`config.mk`:
```
export PLATFORM = ihp-sg13g2
export DESIGN_NAME = vga_plot_arbiter_flat
export DESIGN_NICKNAME = d
export VERILOG_FILES = /design/src/rtl/vga_pkg.sv /design/src/rtl/vga_plot_arbiter_if.sv /design/src/rtl/vga_pixel_reg.sv /design/src/rtl/vga_plot_arbiter.sv /design/src/flat_wrapper.sv
export SDC_FILE = /design/constraint.sdc
export NUM_CORES = 1
export LEC_CHECK = 0
export BUFFER_PORTS_ARGS = -buffer_cell sg13g2_buf_2
export CORE_MARGIN = 20
export CORE_UTILIZATION = 45
export CTS_CLUSTER_SIZE = 5
export DETAILED_ROUTE_END_ITERATION = 8
export PLACE_DENSITY_LB_ADDON = 0.15
export SKIP_LAST_GASP = 1
export SLEW_MARGIN = 0
export SYNTH_ARGS = -nofsm -noshare
export SYNTH_HDL_FRONTEND = slang
export SYNTH_SLANG_ARGS = --single-unit
```
`constraint.sdc`:
```
create_clock -name clock -period 1.4 [get_ports clock]
set_input_delay 0.42 -clock clock [delete_from_list [all_inputs] [get_ports clock]]
set_output_delay 0.42 -clock clock [all_outputs]
set_load 0.01 [all_outputs]
```
`src/rtl/vga_pkg.sv`:
```
// ---------------------------------------------------------------------------
// vga_pkg
// Shared VGA drawing definitions used by the map drawer, the sprite drawer
// and the plot arbiter: pixel field widths, default screen limits, the
// arbiter state encoding and a pixel range check.
// ---------------------------------------------------------------------------
package vga_pkg;

  localparam int X_W     = 9;
  localparam int Y_W     = 8;
  localparam int COLOR_W = 3;

  // Default 320x240 screen: highest legal coordinates.
  localparam int X_MAX_DEFAULT = 319;
  localparam int Y_MAX_DEFAULT = 239;

  // The encoding doubles as the grant output, so the values are fixed.
  typedef enum logic [1:0] {
    ST_IDLE = 2'b00,
    ST_MAP  = 2'b01,
    ST_SPR  = 2'b10
  } arb_state_t;

  typedef struct packed {
    logic [X_W-1:0]     x;
    logic [Y_W-1:0]     y;
    logic [COLOR_W-1:0] color;
  } pixel_t;

  function automatic logic pixel_in_range(input pixel_t p, input int x_max, input int y_max);
    return (int'(p.x) <= x_max) && (int'(p.y) <= y_max);
  endfunction

endpackage

```
`src/rtl/vga_plot_arbiter_if.sv`:
```
// ---------------------------------------------------------------------------
// vga_plot_arbiter_if
// Bundles the two requester pixel handshakes (map drawer, sprite drawer) and
// the registered VGA-adapter write port of the plot arbiter.
//   map_* / spr_* : valid/ready/last handshake plus x, y, color of a pixel
//   plot, X, Y, color : VGA-adapter write strobe and pixel
//   grant         : current owner (00 none, 01 map, 10 sprite)
//   dropped       : pulse for an accepted pixel that was off screen
// Modports:
//   slave  - the arbiter's view (receives pixels, drives the adapter port)
//   master - the requesters' / adapter-side view
// ---------------------------------------------------------------------------
interface vga_plot_arbiter_if;

  logic                        map_valid;
  logic                        map_ready;
  logic                        map_last;
  logic [vga_pkg::X_W-1:0]     map_x;
  logic [vga_pkg::Y_W-1:0]     map_y;
  logic [vga_pkg::COLOR_W-1:0] map_color;

  logic                        spr_valid;
  logic                        spr_ready;
  logic                        spr_last;
  logic [vga_pkg::X_W-1:0]     spr_x;
  logic [vga_pkg::Y_W-1:0]     spr_y;
  logic [vga_pkg::COLOR_W-1:0] spr_color;

  logic                        plot;
  logic [vga_pkg::X_W-1:0]     X;
  logic [vga_pkg::Y_W-1:0]     Y;
  logic [vga_pkg::COLOR_W-1:0] color;
  logic [1:0]                  grant;
  logic                        dropped;

  modport slave (
    input  map_valid, map_last, map_x, map_y, map_color,
    input  spr_valid, spr_last, spr_x, spr_y, spr_color,
    output map_ready, spr_ready,
    output plot, X, Y, color, grant, dropped
  );

  modport master (
    output map_valid, map_last, map_x, map_y, map_color,
    output spr_valid, spr_last, spr_x, spr_y, spr_color,
    input  map_ready, spr_ready,
    input  plot, X, Y, color, grant, dropped
  );

endinterface

```
`src/rtl/vga_pixel_reg.sv`:
```
// ---------------------------------------------------------------------------
// vga_pixel_reg
// Registered output stage of the plot arbiter. An accepted pixel that lies on
// screen is presented on the adapter port one cycle later with plot=1; an
// off-screen pixel produces a one-cycle dropped pulse instead. The pixel
// registers only load on a real plot, so X/Y/color hold otherwise.
// Ports:
//   clock, resetn        : clock and synchronous active-low reset
//   beat_valid, beat     : pixel accepted on this edge
//   plot, dropped, pix   : registered adapter outputs
// ---------------------------------------------------------------------------
module vga_pixel_reg
  import vga_pkg::*;
#(
  parameter int X_MAX = X_MAX_DEFAULT,
  parameter int Y_MAX = Y_MAX_DEFAULT
) (
  input  logic   clock,
  input  logic   resetn,
  input  logic   beat_valid,
  input  pixel_t beat,
  output logic   plot,
  output logic   dropped,
  output pixel_t pix
);

  logic in_range;

  assign in_range = pixel_in_range(beat, X_MAX, Y_MAX);

  // Off-screen pixels are still consumed upstream; here they only turn into
  // a dropped pulse and never disturb the held pixel value.
  always_ff @(posedge clock) begin
    if (!resetn) begin
      plot    <= 1'b0;
      dropped <= 1'b0;
      pix     <= '0;
    end else begin
      plot    <= beat_valid && in_range;
      dropped <= beat_valid && !in_range;
      if (beat_valid && in_range) begin
        pix <= beat;
      end
    end
  end

endmodule

```
`src/rtl/vga_plot_arbiter.sv`:
```
// ---------------------------------------------------------------------------
// vga_plot_arbiter
// Shares one VGA-adapter write port between the map drawer and the sprite
// drawer. Map wins simultaneous requests; an owner keeps the port until its
// last pixel, until it has sent MAX_BURST pixels while the other side waits,
// or until it goes quiet while the other side waits.
// Parameters: MAX_BURST, X_MAX, Y_MAX
// Ports:
//   clock, resetn : clock and synchronous active-low reset
//   bus           : vga_plot_arbiter_if.slave (requesters + adapter port)
// ---------------------------------------------------------------------------
module vga_plot_arbiter
  import vga_pkg::*;
#(
  parameter int MAX_BURST = 16,
  parameter int X_MAX     = X_MAX_DEFAULT,
  parameter int Y_MAX     = Y_MAX_DEFAULT
) (
  input logic         clock,
  input logic         resetn,
  vga_plot_arbiter_if.slave bus
);

  localparam int              CNT_W   = $clog2(MAX_BURST) + 1;
  localparam logic [CNT_W-1:0] CNT_MAX = CNT_W'(MAX_BURST);

  arb_state_t       state;
  arb_state_t       state_next;
  arb_state_t       other_state;
  logic [CNT_W-1:0] burst_cnt;
  logic [CNT_W-1:0] cnt_inc;
  logic             own_valid;
  logic             own_last;
  logic             other_valid;
  logic             accept;
  logic             leave;
  pixel_t           beat;
  pixel_t           pix;
  logic             plot;
  logic             dropped;

  // Select the owner's handshake and pixel, and the competing requester.
  always_comb begin
    own_valid   = 1'b0;
    own_last    = 1'b0;
    other_valid = 1'b0;
    other_state = ST_IDLE;
    beat        = '0;
    unique case (state)
      ST_MAP: begin
        own_valid   = bus.map_valid;
        own_last    = bus.map_last;
        other_valid = bus.spr_valid;
        other_state = ST_SPR;
        beat        = '{x: bus.map_x, y: bus.map_y, color: bus.map_color};
      end
      ST_SPR: begin
        own_valid   = bus.spr_valid;
        own_last    = bus.spr_last;
        other_valid = bus.map_valid;
        other_state = ST_MAP;
        beat        = '{x: bus.spr_x, y: bus.spr_y, color: bus.spr_color};
      end
      default: begin
        own_valid   = 1'b0;
      end
    endcase
  end

  // Ready is a pure state decode, so acceptance is just the owner's valid.
  assign accept  = resetn && (state != ST_IDLE) && own_valid;

  // Counter value after this edge; it saturates instead of wrapping.
  assign cnt_inc = (accept && (burst_cnt != CNT_MAX)) ? burst_cnt + CNT_W'(1) : burst_cnt;

  // Yield conditions are judged on the post-edge count, so the beat that
  // completes the burst is still taken before the port changes hands.
  assign leave = (accept && own_last)
              || ((cnt_inc == CNT_MAX) && other_valid)
              || (!own_valid && other_valid);

  // State register.
  always_ff @(posedge clock) begin
    if (!resetn) begin
      state <= ST_IDLE;
    end else begin
      state <= state_next;
    end
  end

  // Next-state logic.
  always_comb begin
    state_next = state;
    unique case (state)
      ST_IDLE: begin
        if (bus.map_valid) begin
          state_next = ST_MAP;
        end else if (bus.spr_valid) begin
          state_next = ST_SPR;
        end
      end
      ST_MAP, ST_SPR: begin
        if (leave) begin
          state_next = other_valid ? other_state : ST_IDLE;
        end
      end
      default: begin
        state_next = ST_IDLE;
      end
    endcase
  end

  // Burst counter: restarts on every state entry, holds while the owner idles.
  always_ff @(posedge clock) begin
    if (!resetn) begin
      burst_cnt <= '0;
    end else if (state_next != state) begin
      burst_cnt <= '0;
    end else begin
      burst_cnt <= cnt_inc;
    end
  end

  // Output decode. The readies are also forced low by resetn so nothing is
  // handed over in a cycle whose edge is about to reset the arbiter.
  always_comb begin
    bus.map_ready = resetn && (state == ST_MAP);
    bus.spr_ready = resetn && (state == ST_SPR);
    bus.grant     = state;
  end

  vga_pixel_reg #(
    .X_MAX (X_MAX),
    .Y_MAX (Y_MAX)
  ) u_pixel_reg (
    .clock      (clock),
    .resetn     (resetn),
    .beat_valid (accept),
    .beat       (beat),
    .plot       (plot),
    .dropped    (dropped),
    .pix        (pix)
  );

  assign bus.plot    = plot;
  assign bus.dropped = dropped;
  assign bus.X       = pix.x;
  assign bus.Y       = pix.y;
  assign bus.color   = pix.color;

endmodule

```
`src/flat_wrapper.sv`:
```
// flat-port wrapper written by rule: the top's interface ports become plain ports
module vga_plot_arbiter_flat import vga_pkg::*;
#(
  parameter int MAX_BURST = 16,
  parameter int X_MAX     = X_MAX_DEFAULT,
  parameter int Y_MAX     = Y_MAX_DEFAULT
)
  (clock, resetn, bus_map_valid, bus_map_last, bus_map_x, bus_map_y, bus_map_color, bus_spr_valid, bus_spr_last, bus_spr_x, bus_spr_y, bus_spr_color, bus_map_ready, bus_spr_ready, bus_plot, bus_X, bus_Y, bus_color, bus_grant, bus_dropped);
  vga_plot_arbiter_if bus_i ();
  input logic clock;
  input logic resetn;
  input wire logic [$bits(bus_i.map_valid)-1:0] bus_map_valid;
  input wire logic [$bits(bus_i.map_last)-1:0] bus_map_last;
  input wire logic [$bits(bus_i.map_x)-1:0] bus_map_x;
  input wire logic [$bits(bus_i.map_y)-1:0] bus_map_y;
  input wire logic [$bits(bus_i.map_color)-1:0] bus_map_color;
  input wire logic [$bits(bus_i.spr_valid)-1:0] bus_spr_valid;
  input wire logic [$bits(bus_i.spr_last)-1:0] bus_spr_last;
  input wire logic [$bits(bus_i.spr_x)-1:0] bus_spr_x;
  input wire logic [$bits(bus_i.spr_y)-1:0] bus_spr_y;
  input wire logic [$bits(bus_i.spr_color)-1:0] bus_spr_color;
  output wire logic [$bits(bus_i.map_ready)-1:0] bus_map_ready;
  output wire logic [$bits(bus_i.spr_ready)-1:0] bus_spr_ready;
  output wire logic [$bits(bus_i.plot)-1:0] bus_plot;
  output wire logic [$bits(bus_i.X)-1:0] bus_X;
  output wire logic [$bits(bus_i.Y)-1:0] bus_Y;
  output wire logic [$bits(bus_i.color)-1:0] bus_color;
  output wire logic [$bits(bus_i.grant)-1:0] bus_grant;
  output wire logic [$bits(bus_i.dropped)-1:0] bus_dropped;
  assign bus_i.map_valid = bus_map_valid;
  assign bus_i.map_last = bus_map_last;
  assign bus_i.map_x = bus_map_x;
  assign bus_i.map_y = bus_map_y;
  assign bus_i.map_color = bus_map_color;
  assign bus_i.spr_valid = bus_spr_valid;
  assign bus_i.spr_last = bus_spr_last;
  assign bus_i.spr_x = bus_spr_x;
  assign bus_i.spr_y = bus_spr_y;
  assign bus_i.spr_color = bus_spr_color;
  assign bus_map_ready = bus_i.map_ready;
  assign bus_spr_ready = bus_i.spr_ready;
  assign bus_plot = bus_i.plot;
  assign bus_X = bus_i.X;
  assign bus_Y = bus_i.Y;
  assign bus_color = bus_i.color;
  assign bus_grant = bus_i.grant;
  assign bus_dropped = bus_i.dropped;
  vga_plot_arbiter #(.MAX_BURST(MAX_BURST), .X_MAX(X_MAX), .Y_MAX(Y_MAX)) u_core (.clock(clock), .resetn(resetn), .bus(bus_i));
endmodule
```
==> results of run 1 <==
[routing by layer]
layer | global-route usage (%) | routed length [um] | vias to the layer above | share of wire (%)
Metal5 | 0 | 0 | - | 0
Metal4 | 0 | 130 | 0 | 1.9
Metal3 | 10.17 | 3024 | 19 | 44
Metal2 | 17.11 | 3776 | 731 | 54
Metal1 | - | - | 928 | -
[final cells by class]
| cell class | instances | area share (%) |
|---|---|---|
| clock buffers | 9 | 3.162 |
| tie cells | 29 | 5.094 |
| multi-input cells | 144 | 32.76 |
| clock inverters | 3 | 0.3953 |
| inverters | 4 | 0.5270 |
| repair buffers | 106 | 23.63 |
| flip-flops and latches | 29 | 34.43 |
[power by group]
part	internal, mW	switching [mW]
combinational	0.197	0.191
sequential	1.18	0.0150
clock	0.241	0.204
total	1.62	0.410
[state kept, by name, summed over array words and instances (netlist names)]
| register | count |
|---|---|
| u_core.u_pixel_reg.dropped | 1 |
| u_core.burst_cnt | 5 |
| u_core.u_pixel_reg.plot | 1 |
| u_core.u_pixel_reg.pix | 20 |
| u_core.bus.grant | 2 |
[per-stage QoR]
| step | worst slack (ns) | setup TNS (ns) |
|---|---|---|
| floorplan | 0.002433 | 0 |
| global placement | 0.009678 | 0 |
| detailed placement | -0.02400 | -0.07717 |
| CTS | -0.02160 | -0.02160 |
| global route | -0.002395 | -0.002395 |
| finish | 0.07358 | 0 |
[final timing paths]
path / end / start / depth (start not counted) / slack, ns
max reg2reg: u_core.u_pixel_reg.pix[7]$_SDFFE_PN0P_ / u_core.bus.grant[0]$_SDFF_PN0_ / 9 / 0.11
min: u_core.u_pixel_reg.pix[5]$_SDFFE_PN0P_ / u_core.u_pixel_reg.pix[5]$_SDFFE_PN0P_ / 2 / 0.29
max: bus_spr_ready / u_core.bus.grant[1]$_SDFF_PN0_ / 5 / 0.07
min reg2reg: u_core.u_pixel_reg.pix[5]$_SDFFE_PN0P_ / u_core.u_pixel_reg.pix[5]$_SDFFE_PN0P_ / 2 / 0.29
[cells in the final DEF (no fill, tap or decap), types with 2 or more instances in the layout]
cell,synthesis,final
sg13g2_nand2_1,23,23
sg13g2_buf_4,4,12
sg13g2_nand2b_1,22,22
sg13g2_buf_1,10,25
sg13g2_dfrbpq_1,29,28
sg13g2_nand4_1,3,3
sg13g2_nand3_1,7,7
sg13g2_o21ai_1,26,26
sg13g2_buf_8,0,3
sg13g2_buf_2,0,75
sg13g2_nor3_1,3,3
sg13g2_a22oi_1,23,23
sg13g2_nor2b_2,0,2
sg13g2_a21oi_1,6,5
sg13g2_xnor2_1,3,3
sg13g2_and2_1,7,7
sg13g2_tiehi,1,29
sg13g2_inv_1,4,7
sg13g2_nor2_1,10,10
[tightest hold or removal path: cells and delay by family, from the launching register on]
family / cells / cell delay [ns]
AOI/OAI and AO/OA: 1 / 0.05
DFF: 1 / 0.18
and+or+nand+nor: 1 / 0.04
[cell families after synthesis]
| family | count (synthesis) | share of synthesized area (%) |
|---|---|---|
| AO/OA/AOI/OAI | 56 | 18.92 |
| other | 1 | 0.2485 |
| flip-flops | 29 | 48.65 |
| XOR/XNOR | 4 | 1.988 |
| AND/OR/NAND/NOR | 84 | 24.98 |
| buffers and inverters | 18 | 5.219 |
[what timing repair did]
item                       4_1_cts  5_1_grt
gates cloned                     0        0
gates resized for setup          5        6
setup endpoints to repair       12       19
setup buffers                    0        2
hold buffers                     0        0
pin swaps                        0        1
==> results summary, run 1 <==
The number of max-fanout violations in the final report came out at 0. The area of the mapped netlist is 2921 um^2. The slowest stage of the critical path is the sg13g2_dfrbpq_2 cell. The clock slew seen by the registers of the worst setup and hold paths is 0.04 ns. The area of all sequential standard cells came out at 1422 um^2. The final design area excluding fillers came out at 4131 um^2. The final critical path takes up 94.74% of the cycle.

Entering global routing, the biggest net connects 9 pins. The die boundary height came out at 120.6 um. The cell count after synthesis is 192.

The area growth from synthesis to final layout is 41.43%. The largest clock skew in the final design is 0.004410 ns. sg13g2_dfrbpq_1 is the most common cell in the netlist. The run finished with clean final reports.

Across the VDD grid, the largest voltage drop is 6.336 mV. Broken down by cell family, the worst path's largest delay share belongs to buffers and inverters. The total placed cells including tap cells came out at 310.

The path category of the worst min-delay check is reg -> reg. The number of endpoints with negative hold slack in the final report is 0. Once detailed placement completed, the half-perimeter wirelength came to 5.713 mm. The clock sink total came out at 29. The count of routing violations after the opening detailed-route iteration is 82. The count of warnings emitted by yosys is 1.

Setup repair after global routing could not meet its margin everywhere. The placed instance area came out at 3915 um^2. The cell with the most instances on the worst path is sg13g2_buf_8.

Ranked by total cell area, the synthesized netlist is headed by sg13g2_dfrbpq_1 (49%), sg13g2_a22oi_1 (8.5%), sg13g2_o21ai_1 (8.1%), sg13g2_nand2b_1 (6.8%), sg13g2_nand2_1 (5.7%). 72 I/O pins were placed. The final cell utilization of the core is 68.17%. The tightest hold path in the finished design has a slack of 0.2937 ns.

The clock tree buffer depth is 2. The final critical path time including I/O delays and setup came out at 1.326 ns. The area used by multi-input combinational logic is 1354 um^2.

The layout has 342 filler cells. In the synthesized netlist the dominant register cell turns out to be sg13g2_dfrbpq_1. The kind of launch point of the worst setup path is a register. At the end of the flow, the number of nets in the layout was 369. The worst setup path is captured at an output port. After detailed routing, the average wire length per cell comes to 21.39 um. The number of antenna violations at the first check in global routing is 0. The critical path data required time came out at 0.98 ns.

The ratio of total power to cell area is 491.4 nW/um^2. The flop and latch count out of synthesis is 29. Once the floorplan was initialized, standard cells occupied 48.20% of the core. The max-slew violation total from the final report is 0. The number of core rows is 20. The highest achievable clock rate came out at 753.9 MHz. The buffers plus inverters on the worst setup path is 3.

The via count of the first global-routing pass is 1,706. Clock latency on the worst-skew pair, taken at its later pin, is 0.21 ns. The final estimated routing congestion in global placement is 0.5105. In this run the worst path has a maximum fanout of 8. The area share of the leading cell type in the synthesized netlist came out at 48.65%. The first global-routing pass estimated 10.44 mm of wire. The number of clock buffers inserted by TritonCTS is 9. TritonCTS built the clock tree.

After synthesis, the most frequently instantiated cells are sg13g2_dfrbpq_1 (29), sg13g2_o21ai_1 (26), sg13g2_a22oi_1 (23), sg13g2_nand2_1 (23), sg13g2_nand2b_1 (22). The number of different library cells used by synthesis comes to 25. The total routed wirelength came out at 6.931 mm. The pin slew with the least headroom to its limit is 0.3371 ns. The root buffer cell is sg13g2_buf_4. The die covers 14,540 um^2. The post-layout total power came out at 2.030 mW. The sequential cell area fraction in the yosys report came out at 48.65%.

The post-synthesis cell type with the largest combined area is sg13g2_dfrbpq_1. The total vias in the final route is 1,678. In this run the number of H-tree levels came out at 3.

The aggregate global routing overflow came out at 0. The post-route netlist has 29.32% of its cells at a drive strength greater than 1. The count of buffers added on input and output ports is 71. The number of standard cells in the layout, taps in and fillers out is 324. Walking the worst path, the cells encountered are nor2b_2, buf_8, buf_8, and2_1, buf_2. The class of the most critical setup path is reg -> out.

For this run, the slowest stage of the critical path takes 0.20 ns. The number of iterations in the first detailed-routing pass came out at 4. The detailed-route DRC error count is 0. The count of antenna-violating nets left after detailed routing came out at 0.

Measured along the x axis, the die boundary spans 120.6 um. The ratio of routed vias to standard cells came out at 5.179. The area of the core came out at 6060 um^2. Across every metal layer, demand over resource in global routing totals 6.601%. The worst slew slack as a fraction of its limit is 86.56%. Across the run, the number of max-cap violations was 0.

Setup violations remaining at the end of the flow were counted as 0. The post-synthesis average cell area is 15.21 um^2. The static leakage is 138.5 nW. The number of antenna repair diodes came out at 0. The critical path arrival came out at 0.91 ns.

The inserted tap cell count came out at 0.
No activity file was read; power rests on OpenSTA's default activity.
==> run 2: changes to the inputs <==
--- a/config.mk
+++ b/config.mk
@@ -5,9 +5,11 @@
 export SDC_FILE = /design/constraint.sdc
 export NUM_CORES = 1
 export LEC_CHECK = 0
+export ABC_AREA = 1
 export BUFFER_PORTS_ARGS = -buffer_cell sg13g2_buf_2
-export CORE_MARGIN = 20
-export CORE_UTILIZATION = 45
+export CAP_MARGIN = 30
+export CORE_MARGIN = 35
+export CORE_UTILIZATION = 44
 export CTS_CLUSTER_SIZE = 5
 export DETAILED_ROUTE_END_ITERATION = 8
 export PLACE_DENSITY_LB_ADDON = 0.15
==> results summary, run 2 <==
Among all flip-flop cells after synthesis, the most frequent one is sg13g2_dfrbpq_1. The clock slew seen by the registers of the worst setup and hold paths is 0.04 ns. The number of nets in the final layout is 411. The highest net fanout along the worst path came out at 5. The max capacitance violation total is 0. The largest net degree at the start of global routing came out at 9. The cell that appears most often on the critical path is sg13g2_nand2_2.

The worst hold path depth came out at 2. The run finished, with violations left. The ratio of routed vias to standard cells is 4.858. The number of endpoints with negative hold slack in the final report is 0. In this run the tool buffered the top-level ports with 71 buffer cells.

The share of synthesized area in the top cell type comes to 51.26%. The number of antenna violations at the first check in global routing is 0. After detailed routing, the total wire length is 8.708 mm.

By count the netlist is led by sg13g2_dfrbpq_1 (29), sg13g2_a21oi_1 (23), sg13g2_o21ai_1 (23), sg13g2_a22oi_1 (19), sg13g2_nand2_1 (17). For the worst setup path, the data required time is 1.49 ns. The startpoint identified for the worst register-to-register timing path is u_core.bus.grant[1]$_SDFF_PN0_. The die outline area came out at 22,310 um^2. The initialized floorplan defines 20 standard-cell rows. Ranked by total cell area, the synthesized netlist is headed by sg13g2_dfrbpq_1 (51%), sg13g2_a21oi_1 (7.5%), sg13g2_o21ai_1 (7.5%), sg13g2_a22oi_1 (7.4%), sg13g2_nand2_1 (4.5%). For hold timing, the worst endpoint is u_core.u_pixel_reg.pix[10]$_SDFFE_PN0P_. The flow inserted 0 tap cells.

The first-pass GRT wire length came out at 11.79 mm. The critical path in this run is classified as in -> reg. The average instance in the mapped netlist occupies 15.07 um^2. For this run the aggregate overflow at the end of global routing stands at 0.

The post-route netlist has 36.61% of its cells at a drive strength greater than 1. The cell with the largest stage delay on the worst path is sg13g2_buf_2. The mapped netlist covers 2772 um^2.

The boundary pin count came out at 72. The count of routing violations after the opening detailed-route iteration came out at 91. Across all setup checks in the final design, the least slack found is -0.2617 ns.

In the layout the commonest cells are sg13g2_buf_2 (74), sg13g2_buf_1 (61), sg13g2_tiehi (29). Walking the worst path, the cells encountered are buf_16, nand3_1, buf_1, a21oi_2, nand4_1, buf_2, nor2_2, xnor2_1, nand2_2, nand2_2, nand2_2, nand2_2, nand2_2, nand2_2, nand2_2, nand2_2, nand2_2, nand2_2, nor2b_1. For this run, the slowest stage of the critical path takes 0.12 ns. The path category of the worst min-delay check is reg -> reg. In the global route stage, overall resource usage came out at 4.882%. The max-slew violation total from the final report came to 0.

The number of H-tree levels came out at 3. The via count of the first global-routing pass is 1,803. The post-layout total power came out at 1.972 mW. The setup slack after placement came out at -0.4987 ns. The worst pin sits at a relative slew slack of 92.79%. In this run the most critical hold path is launched from u_core.u_pixel_reg.pix[10]$_SDFFE_PN0P_. In this run the critical register-to-register path is captured at u_core.burst_cnt[1]$_SDFF_PP0_. For this run, design rule violations remaining after detail routing come to 0. In this run, CTS created clock tree buffers numbering 9. The sequential cell area fraction in the yosys report is 51.26%. The flop and latch count out of synthesis came out at 29. The most common cell in the synthesized netlist is sg13g2_dfrbpq_1.

The clock tree buffer depth came out at 2. The starting utilization of the core area came out at 46.30%. The library cell used most frequently in the layout, excluding fill and tap cells, is sg13g2_buf_2. On the final layout, the worst clock skew is 0.004971 ns. The number of antenna repair diodes is 0. The die boundary height came out at 149.4 um. The routed layout has 1,778 vias. STA classifies the critical path endpoint as a register. In this run the clock root is driven by a sg13g2_buf_4. The detailed-route wire length per cell came out at 23.79 um. The cell count after synthesis is 184. The final estimated routing congestion in global placement is 0.5595.

The count of distinct cell types in the synthesized netlist came out at 20. Setup repair after global routing could not meet its margin everywhere. The CTS tree is built.

The worst reg2reg path depth came out at 19. The overall die width is 149.4 um. The final critical path time including I/O delays and setup came out at 1.662 ns. The count of nets left with antenna violations once routing finished came out at 0. The number of setup violations in the final report is 22. The reg2reg setup slack is -0.24 ns. Ranked by flip-flop count, first place goes to u_core.u_pixel_reg.pix. The hold buffer count at cts came out at 0. The post-route clock period utilization is 118.7%.

The critical path arrival is 1.75 ns. The checks that failed: negative setup slack. The first detailed-routing pass took 4 iterations. The count of warnings emitted by yosys is 1. The flip-flop count of the largest register after layout is 20. The static leakage came out at 117.3 nW. sg13g2_dfrbpq_1 takes more of the synthesized area than any other cell. The area growth from synthesis to layout is 69.31%. The ratio of total power to cell area is 420.1 nW/um^2. The later pin in the worst-skew pair is clocked with a latency of 0.22 ns. The clock sink total is 29. The highest achievable clock rate came out at 601.8 MHz. After legalization and detailed placement, the total HPWL measured 6.768 mm. The core region is 5988 um^2. The pin slew with the least headroom to its limit came out at 0.1808 ns.

The number of max-fanout violations in the final report is 0. The worst-case vdd ir drop came out at 5.437 mV. STA classifies the critical path startpoint as an input port.
-- run 2: cell types whose count changed in the layout (fill, tap and decap cells not counted), sizes merged, moves of 2 or more --
cell,previous run,this run
nor2b,3,7
buf,115,160
nor2,10,15
a21oi,6,24
o21ai,26,23
a22oi,23,19
inv,7,20
nand2b,22,1
nand4,3,1
and2,7,0
-- run 2: area by class of cell --
cell class,count,area [um^2]
clock buffers,9,130.6
clock inverters,3,16.33
fillers,275,1294
inverters,17,108.9
multi-input cells,128,1256
flip-flops and latches,29,1424
tie cells,29,210.5
repair buffers,151,1548
-- run 2: through the flow --
step	cells	hold slack, ns	TNS (ns)	instance area, um^2	util, %
6_report	366	0.2903	-2.088	4694	78.39
5_1_grt	366	0.3193	-4.463	4694	78.39
4_1_cts	356	0.2948	-1.347	4407	73.61
3_5_place_dp	332	0.2823	-5.245	4088	68.27
3_3_place_gp	332	0.2790	-4.458	4088	68.27
2_1_floorplan	212	0.2907	-1.945	2988	-
-- run 2: metal layers --
metal	wire length, um	GRT usage [%]	up-vias	share of wire, %
Metal1	-	-	994	-
Metal2	5021	12.39	763	58
Metal3	3556	7.640	21	41
Metal4	130	0	0	1.5
Metal5	0	0	-	0
-- run 2: kinds of logic (layout without fill, tap and decap cells) --
group | Yosys count | count (layout) | share of synthesized area (%)
compound gates | 66 | 66 | 23.02
flops | 29 | 29 | 51.26
other cells | 1 | 29 | 0.2618
xor+xnor | 3 | 3 | 1.571
simple gates | 59 | 59 | 17.74
buf+inv | 26 | 180 | 6.153
-- run 2: worst max path at each step --
stage                                    from                              to  slack (ns)
2_1_floorplan                   bus_spr_valid  u_core.burst_cnt[3]$_SDFF_PP0_       -0.26
3_3_place_gp                    bus_spr_valid  u_core.burst_cnt[1]$_SDFF_PP0_       -0.44
3_5_place_dp                    bus_map_valid  u_core.burst_cnt[1]$_SDFF_PP0_       -0.50
4_1_cts                         bus_spr_valid  u_core.burst_cnt[1]$_SDFF_PP0_       -0.22
5_1_grt        u_core.bus.grant[1]$_SDFF_PN0_  u_core.burst_cnt[1]$_SDFF_PP0_       -0.38
6_report                        bus_spr_valid  u_core.burst_cnt[1]$_SDFF_PP0_       -0.26
-- run 2: critical path, delay by kind of cell --
| family | cells | cell delay [ns] |
|---|---|---|
| compound gates | 1 | 0.07 |
| xor+xnor | 1 | 0.09 |
| buf+inv | 3 | 0.27 |
| simple gates | 14 | 0.91 |
-- run 2: where the power goes --
group	total, mW	internal, mW	switching (mW)
Clock	0.451	0.241	0.210
Sequential	1.19	1.17	0.0145
Combinational	0.336	0.175	0.160
Total	1.97	1.59	0.384
-- run 2: what timing repair did --
item                                    4_1_cts  5_1_grt
endpoints found under the setup margin       26       24
pin swaps                                    11       18
resized for setup                            14       32
setup buffers                                12       13
==> run 3: changes to the inputs <==
--- a/config.mk
+++ b/config.mk
@@ -9,7 +9,7 @@
 export BUFFER_PORTS_ARGS = -buffer_cell sg13g2_buf_2
 export CAP_MARGIN = 30
 export CORE_MARGIN = 35
-export CORE_UTILIZATION = 44
+export CORE_UTILIZATION = 49
 export CTS_CLUSTER_SIZE = 5
 export DETAILED_ROUTE_END_ITERATION = 8
 export PLACE_DENSITY_LB_ADDON = 0.15
==> constraint.sdc (replaced) <==
create_clock -name clock -period 1.88 [get_ports clock]
set_input_delay 0.564 -clock clock [delete_from_list [all_inputs] [get_ports clock]]
set_output_delay 0.564 -clock clock [all_outputs]
set_load 0.01 [all_outputs]
==> results summary, run 3 (synthesis results as in run 2) <==
The worst hold path depth came out at 2. The number of clock buffers inserted by TritonCTS came out at 9. The clock tree buffer depth came out at 2. The count of routing violations after the opening detailed-route iteration is 87. The worst slew slack as a fraction of its limit came out at 89.08%. The hold buffer count at cts is 0.

The critical path is of the in -> reg type. The worst register-to-register path ends at u_core.burst_cnt[4]$_SDFF_PP0_. The number of core rows came out at 19. The flow inserted 0 tap cells. The worst setup path is captured at a register.

The buffers plus inverters on the worst setup path came out at 2. The number of H-tree levels is 3. The via count of the first global-routing pass came out at 1,655.

The count of antenna-violating nets left after detailed routing is 0. The fraction of final layout cells sized beyond drive strength 1 came out at 30.96%. The source-to-sink clock delay at the later pin of the worst-skew pair is 0.22 ns. The die outline area came out at 21,090 um^2. The first global-routing pass estimated 11.16 mm of wire.

Leaving out fill and tap cells, the most frequent cells in the layout are sg13g2_buf_2 (71), sg13g2_buf_1 (35), sg13g2_dfrbpq_1 (29), sg13g2_tiehi (29), sg13g2_o21ai_1 (23). Once placement completed, the tool counted placed cells totaling 305. The hold path endpoint is u_core.u_pixel_reg.pix[7]$_SDFFE_PN0P_. The critical path arrival is 1.95 ns. Entering global routing, the biggest net connects 9 pins. From left edge to right edge, the die measures 145.2 um. The total vias in the final route came out at 1,649.

The largest clock skew in the final design is 0.006636 ns. The post-route clock period utilization came out at 98.28%. The startpoint identified for the worst register-to-register timing path is u_core.bus.grant[0]$_SDFF_PN0_. The path category of the worst min-delay check is reg -> reg. Of all nets on the critical path, the largest fanout is 5.

The flip-flop count of the largest register after layout is 20. The final critical path time including I/O delays and setup came out at 1.848 ns. The worst reg2reg path depth came out at 20. The number of endpoints with negative hold slack in the final report is 0.

The starting utilization of the core area is 51.55%. Input and output buffers added on the ports amount to 71. The max capacitance violation total came out at 0.

The reg2reg setup slack is 0.10 ns. The number of standard cells in the layout, taps in and fillers out is 323. The number of setup violations in the final report is 0. The final estimated routing congestion in global placement is 0.5810. The filler cells instantiated in the layout total 256. The area of the core is 5378 um^2. The number of antenna violations at the first check in global routing came out at 0. Setup repair after global routing could not meet its margin everywhere. The area used by multi-input combinational logic came out at 1205 um^2. The die boundary height came out at 145.2 um.

For the pin with the worst max-slew slack, the measured transition is 0.2738 ns. The total routed wirelength came out at 7.837 mm. On the worst path, the slowest cell contributes a delay of 0.15 ns. The signal on the critical path passes through buf_8, nand3_1, buf_1, nand2_2, nand3_1, xnor2_1, nor2_2, nand2_1, nor2_1, nand2_1, nand2_1, nand2_2, nand2_2, nand2_2, nand2_2, nand2_2, nand2_2, nand2_2, nand2_2, nor2b_1. Among the stages of the critical path, the cell type that occurs most often is sg13g2_nand2_2.

The worst hold path begins at u_core.u_pixel_reg.pix[7]$_SDFFE_PN0P_. The aggregate global routing overflow is 0. The CTS tree is built. Leaving out fill and tap cells, the most frequent cell in the layout is sg13g2_buf_2. The overall fraction of global-route tracks in use came out at 4.857%. The boundary pin count came out at 72. After clock tree synthesis, the clock-pin slew on the worst setup and hold paths is 0.03 ns. The slowest stage of the critical path belongs to the cell sg13g2_xnor2_1. The largest register by flop count is u_core.u_pixel_reg.pix. The detailed-route DRC error count is 0. The worst-case vdd ir drop is 3.877 mV. 0 antenna diodes ended up in the layout. The clock sink total came out at 29. The ratio of total power to cell area came out at 344.1 nW/um^2. The detailed-route wire length per cell is 24.26 um. The number of iterations in the first detailed-routing pass came out at 4. The flow ran to the end, and the final reports show no timing, DRC or antenna violations.

The number of max-fanout violations in the final report came out at 0. The family with the most delay on the worst path is simple AND/OR/NAND/NOR gates. The highest achievable clock rate came out at 541.2 MHz.

The root buffer cell chosen for the clock tree is sg13g2_buf_4. The max-slew violation total from the final report came out at 0. The number of nets in the final layout is 368.

The static leakage came out at 107.7 nW. The area growth from synthesis to final layout came out at 46.14%. The post-layout total power is 1.394 mW. In the final layout, flip-flops and latches occupy 1421 um^2. The ratio of routed vias to standard cells is 5.105. For the worst setup path, the data required time is 1.98 ns. The worst setup path is launched from an input port. The half-perimeter wire length after placement is 6.545 mm.
run 3: cell types whose count changed in the layout (fill, tap and decap cells not counted), sizes merged:
cell / before / now
buf: 160 / 117
run 3: final cells by class:
cell class	instances	share of cell area [%]
clock inverters	3	0.4030
multi-input cells	128	29.74
clock buffers	9	3.224
flip-flops and latches	29	35.07
repair buffers	108	23.87
inverters	17	2.508
tie cells	29	5.195
run 3: stage by stage:
stage               cell area, um^2  utilization [%]  setup TNS [ns]  hold slack, ns  worst slack (ns)
global route                   4052            75.34         -0.2828          0.3027          -0.05398
detailed placement             3776            70.21         -0.9559          0.2789           -0.1812
global placement               3776            70.21         -0.7588          0.2818           -0.1559
CTS                            3923            72.94               0          0.2897           0.04008
floorplan                      2976                -               0          0.2907           0.07260
finish                         4052            75.34               0          0.2897           0.03235
run 3: worst register-to-register path, stage delays in order (launching register included):
cell	delay (ns)
sg13g2_dfrbpq_1	0.24
sg13g2_inv_2	0.07
sg13g2_nand3_1	0.13
sg13g2_buf_1	0.12
sg13g2_nand2_2	0.05
sg13g2_nand3_1	0.11
sg13g2_xnor2_1	0.15
sg13g2_nor2_2	0.07
sg13g2_nand2_1	0.05
sg13g2_nor2_1	0.07
sg13g2_nand2_1	0.06
sg13g2_nand2_1	0.05
sg13g2_nand2_2	0.07
sg13g2_nand2_2	0.07
sg13g2_nand2_2	0.07
sg13g2_nand2_2	0.05
sg13g2_nand2_2	0.06
sg13g2_nand2_2	0.04
sg13g2_nand2_2	0.05
sg13g2_nand2_2	0.06
sg13g2_nor2b_1	0.04
run 3: metal layers:
metal   wire length [um]  global-route usage (%)  share of wire [%]  up-vias
Metal4               239                       0                3.0        0
Metal3              3645                   8.455                 47       38
Metal1                 -                       -                  -      907
Metal2              3952                   11.24                 50      704
Metal5                 0                       0                  0        -
run 3: what timing repair did:
action	CTS	global route
hold endpoints to repair	0	0
setup buffers	0	6
resized for setup	0	12
setup endpoints to repair	0	5
run 3: worst max path at each step:
stage          depth (start not counted)          start  slack, ns                              to
2_1_floorplan                         14  bus_map_valid       0.07  u_core.burst_cnt[0]$_SDFF_PP0_
6_report                              20  bus_map_valid       0.03  u_core.burst_cnt[4]$_SDFF_PP0_
4_1_cts                               15  bus_map_valid       0.04  u_core.burst_cnt[2]$_SDFF_PP0_
3_5_place_dp                          15  bus_map_valid      -0.18  u_core.burst_cnt[2]$_SDFF_PP0_
5_1_grt                               20  bus_map_valid      -0.05  u_core.burst_cnt[4]$_SDFF_PP0_
3_3_place_gp                          15  bus_map_valid      -0.16  u_core.burst_cnt[2]$_SDFF_PP0_
run 3: report_power, final:
group / internal (mW) / switching [mW] / total [mW]
registers: 0.871 / 0.0117 / 0.883
clock network: 0.179 / 0.150 / 0.330
logic: 0.0828 / 0.0984 / 0.181
total: 1.13 / 0.260 / 1.39
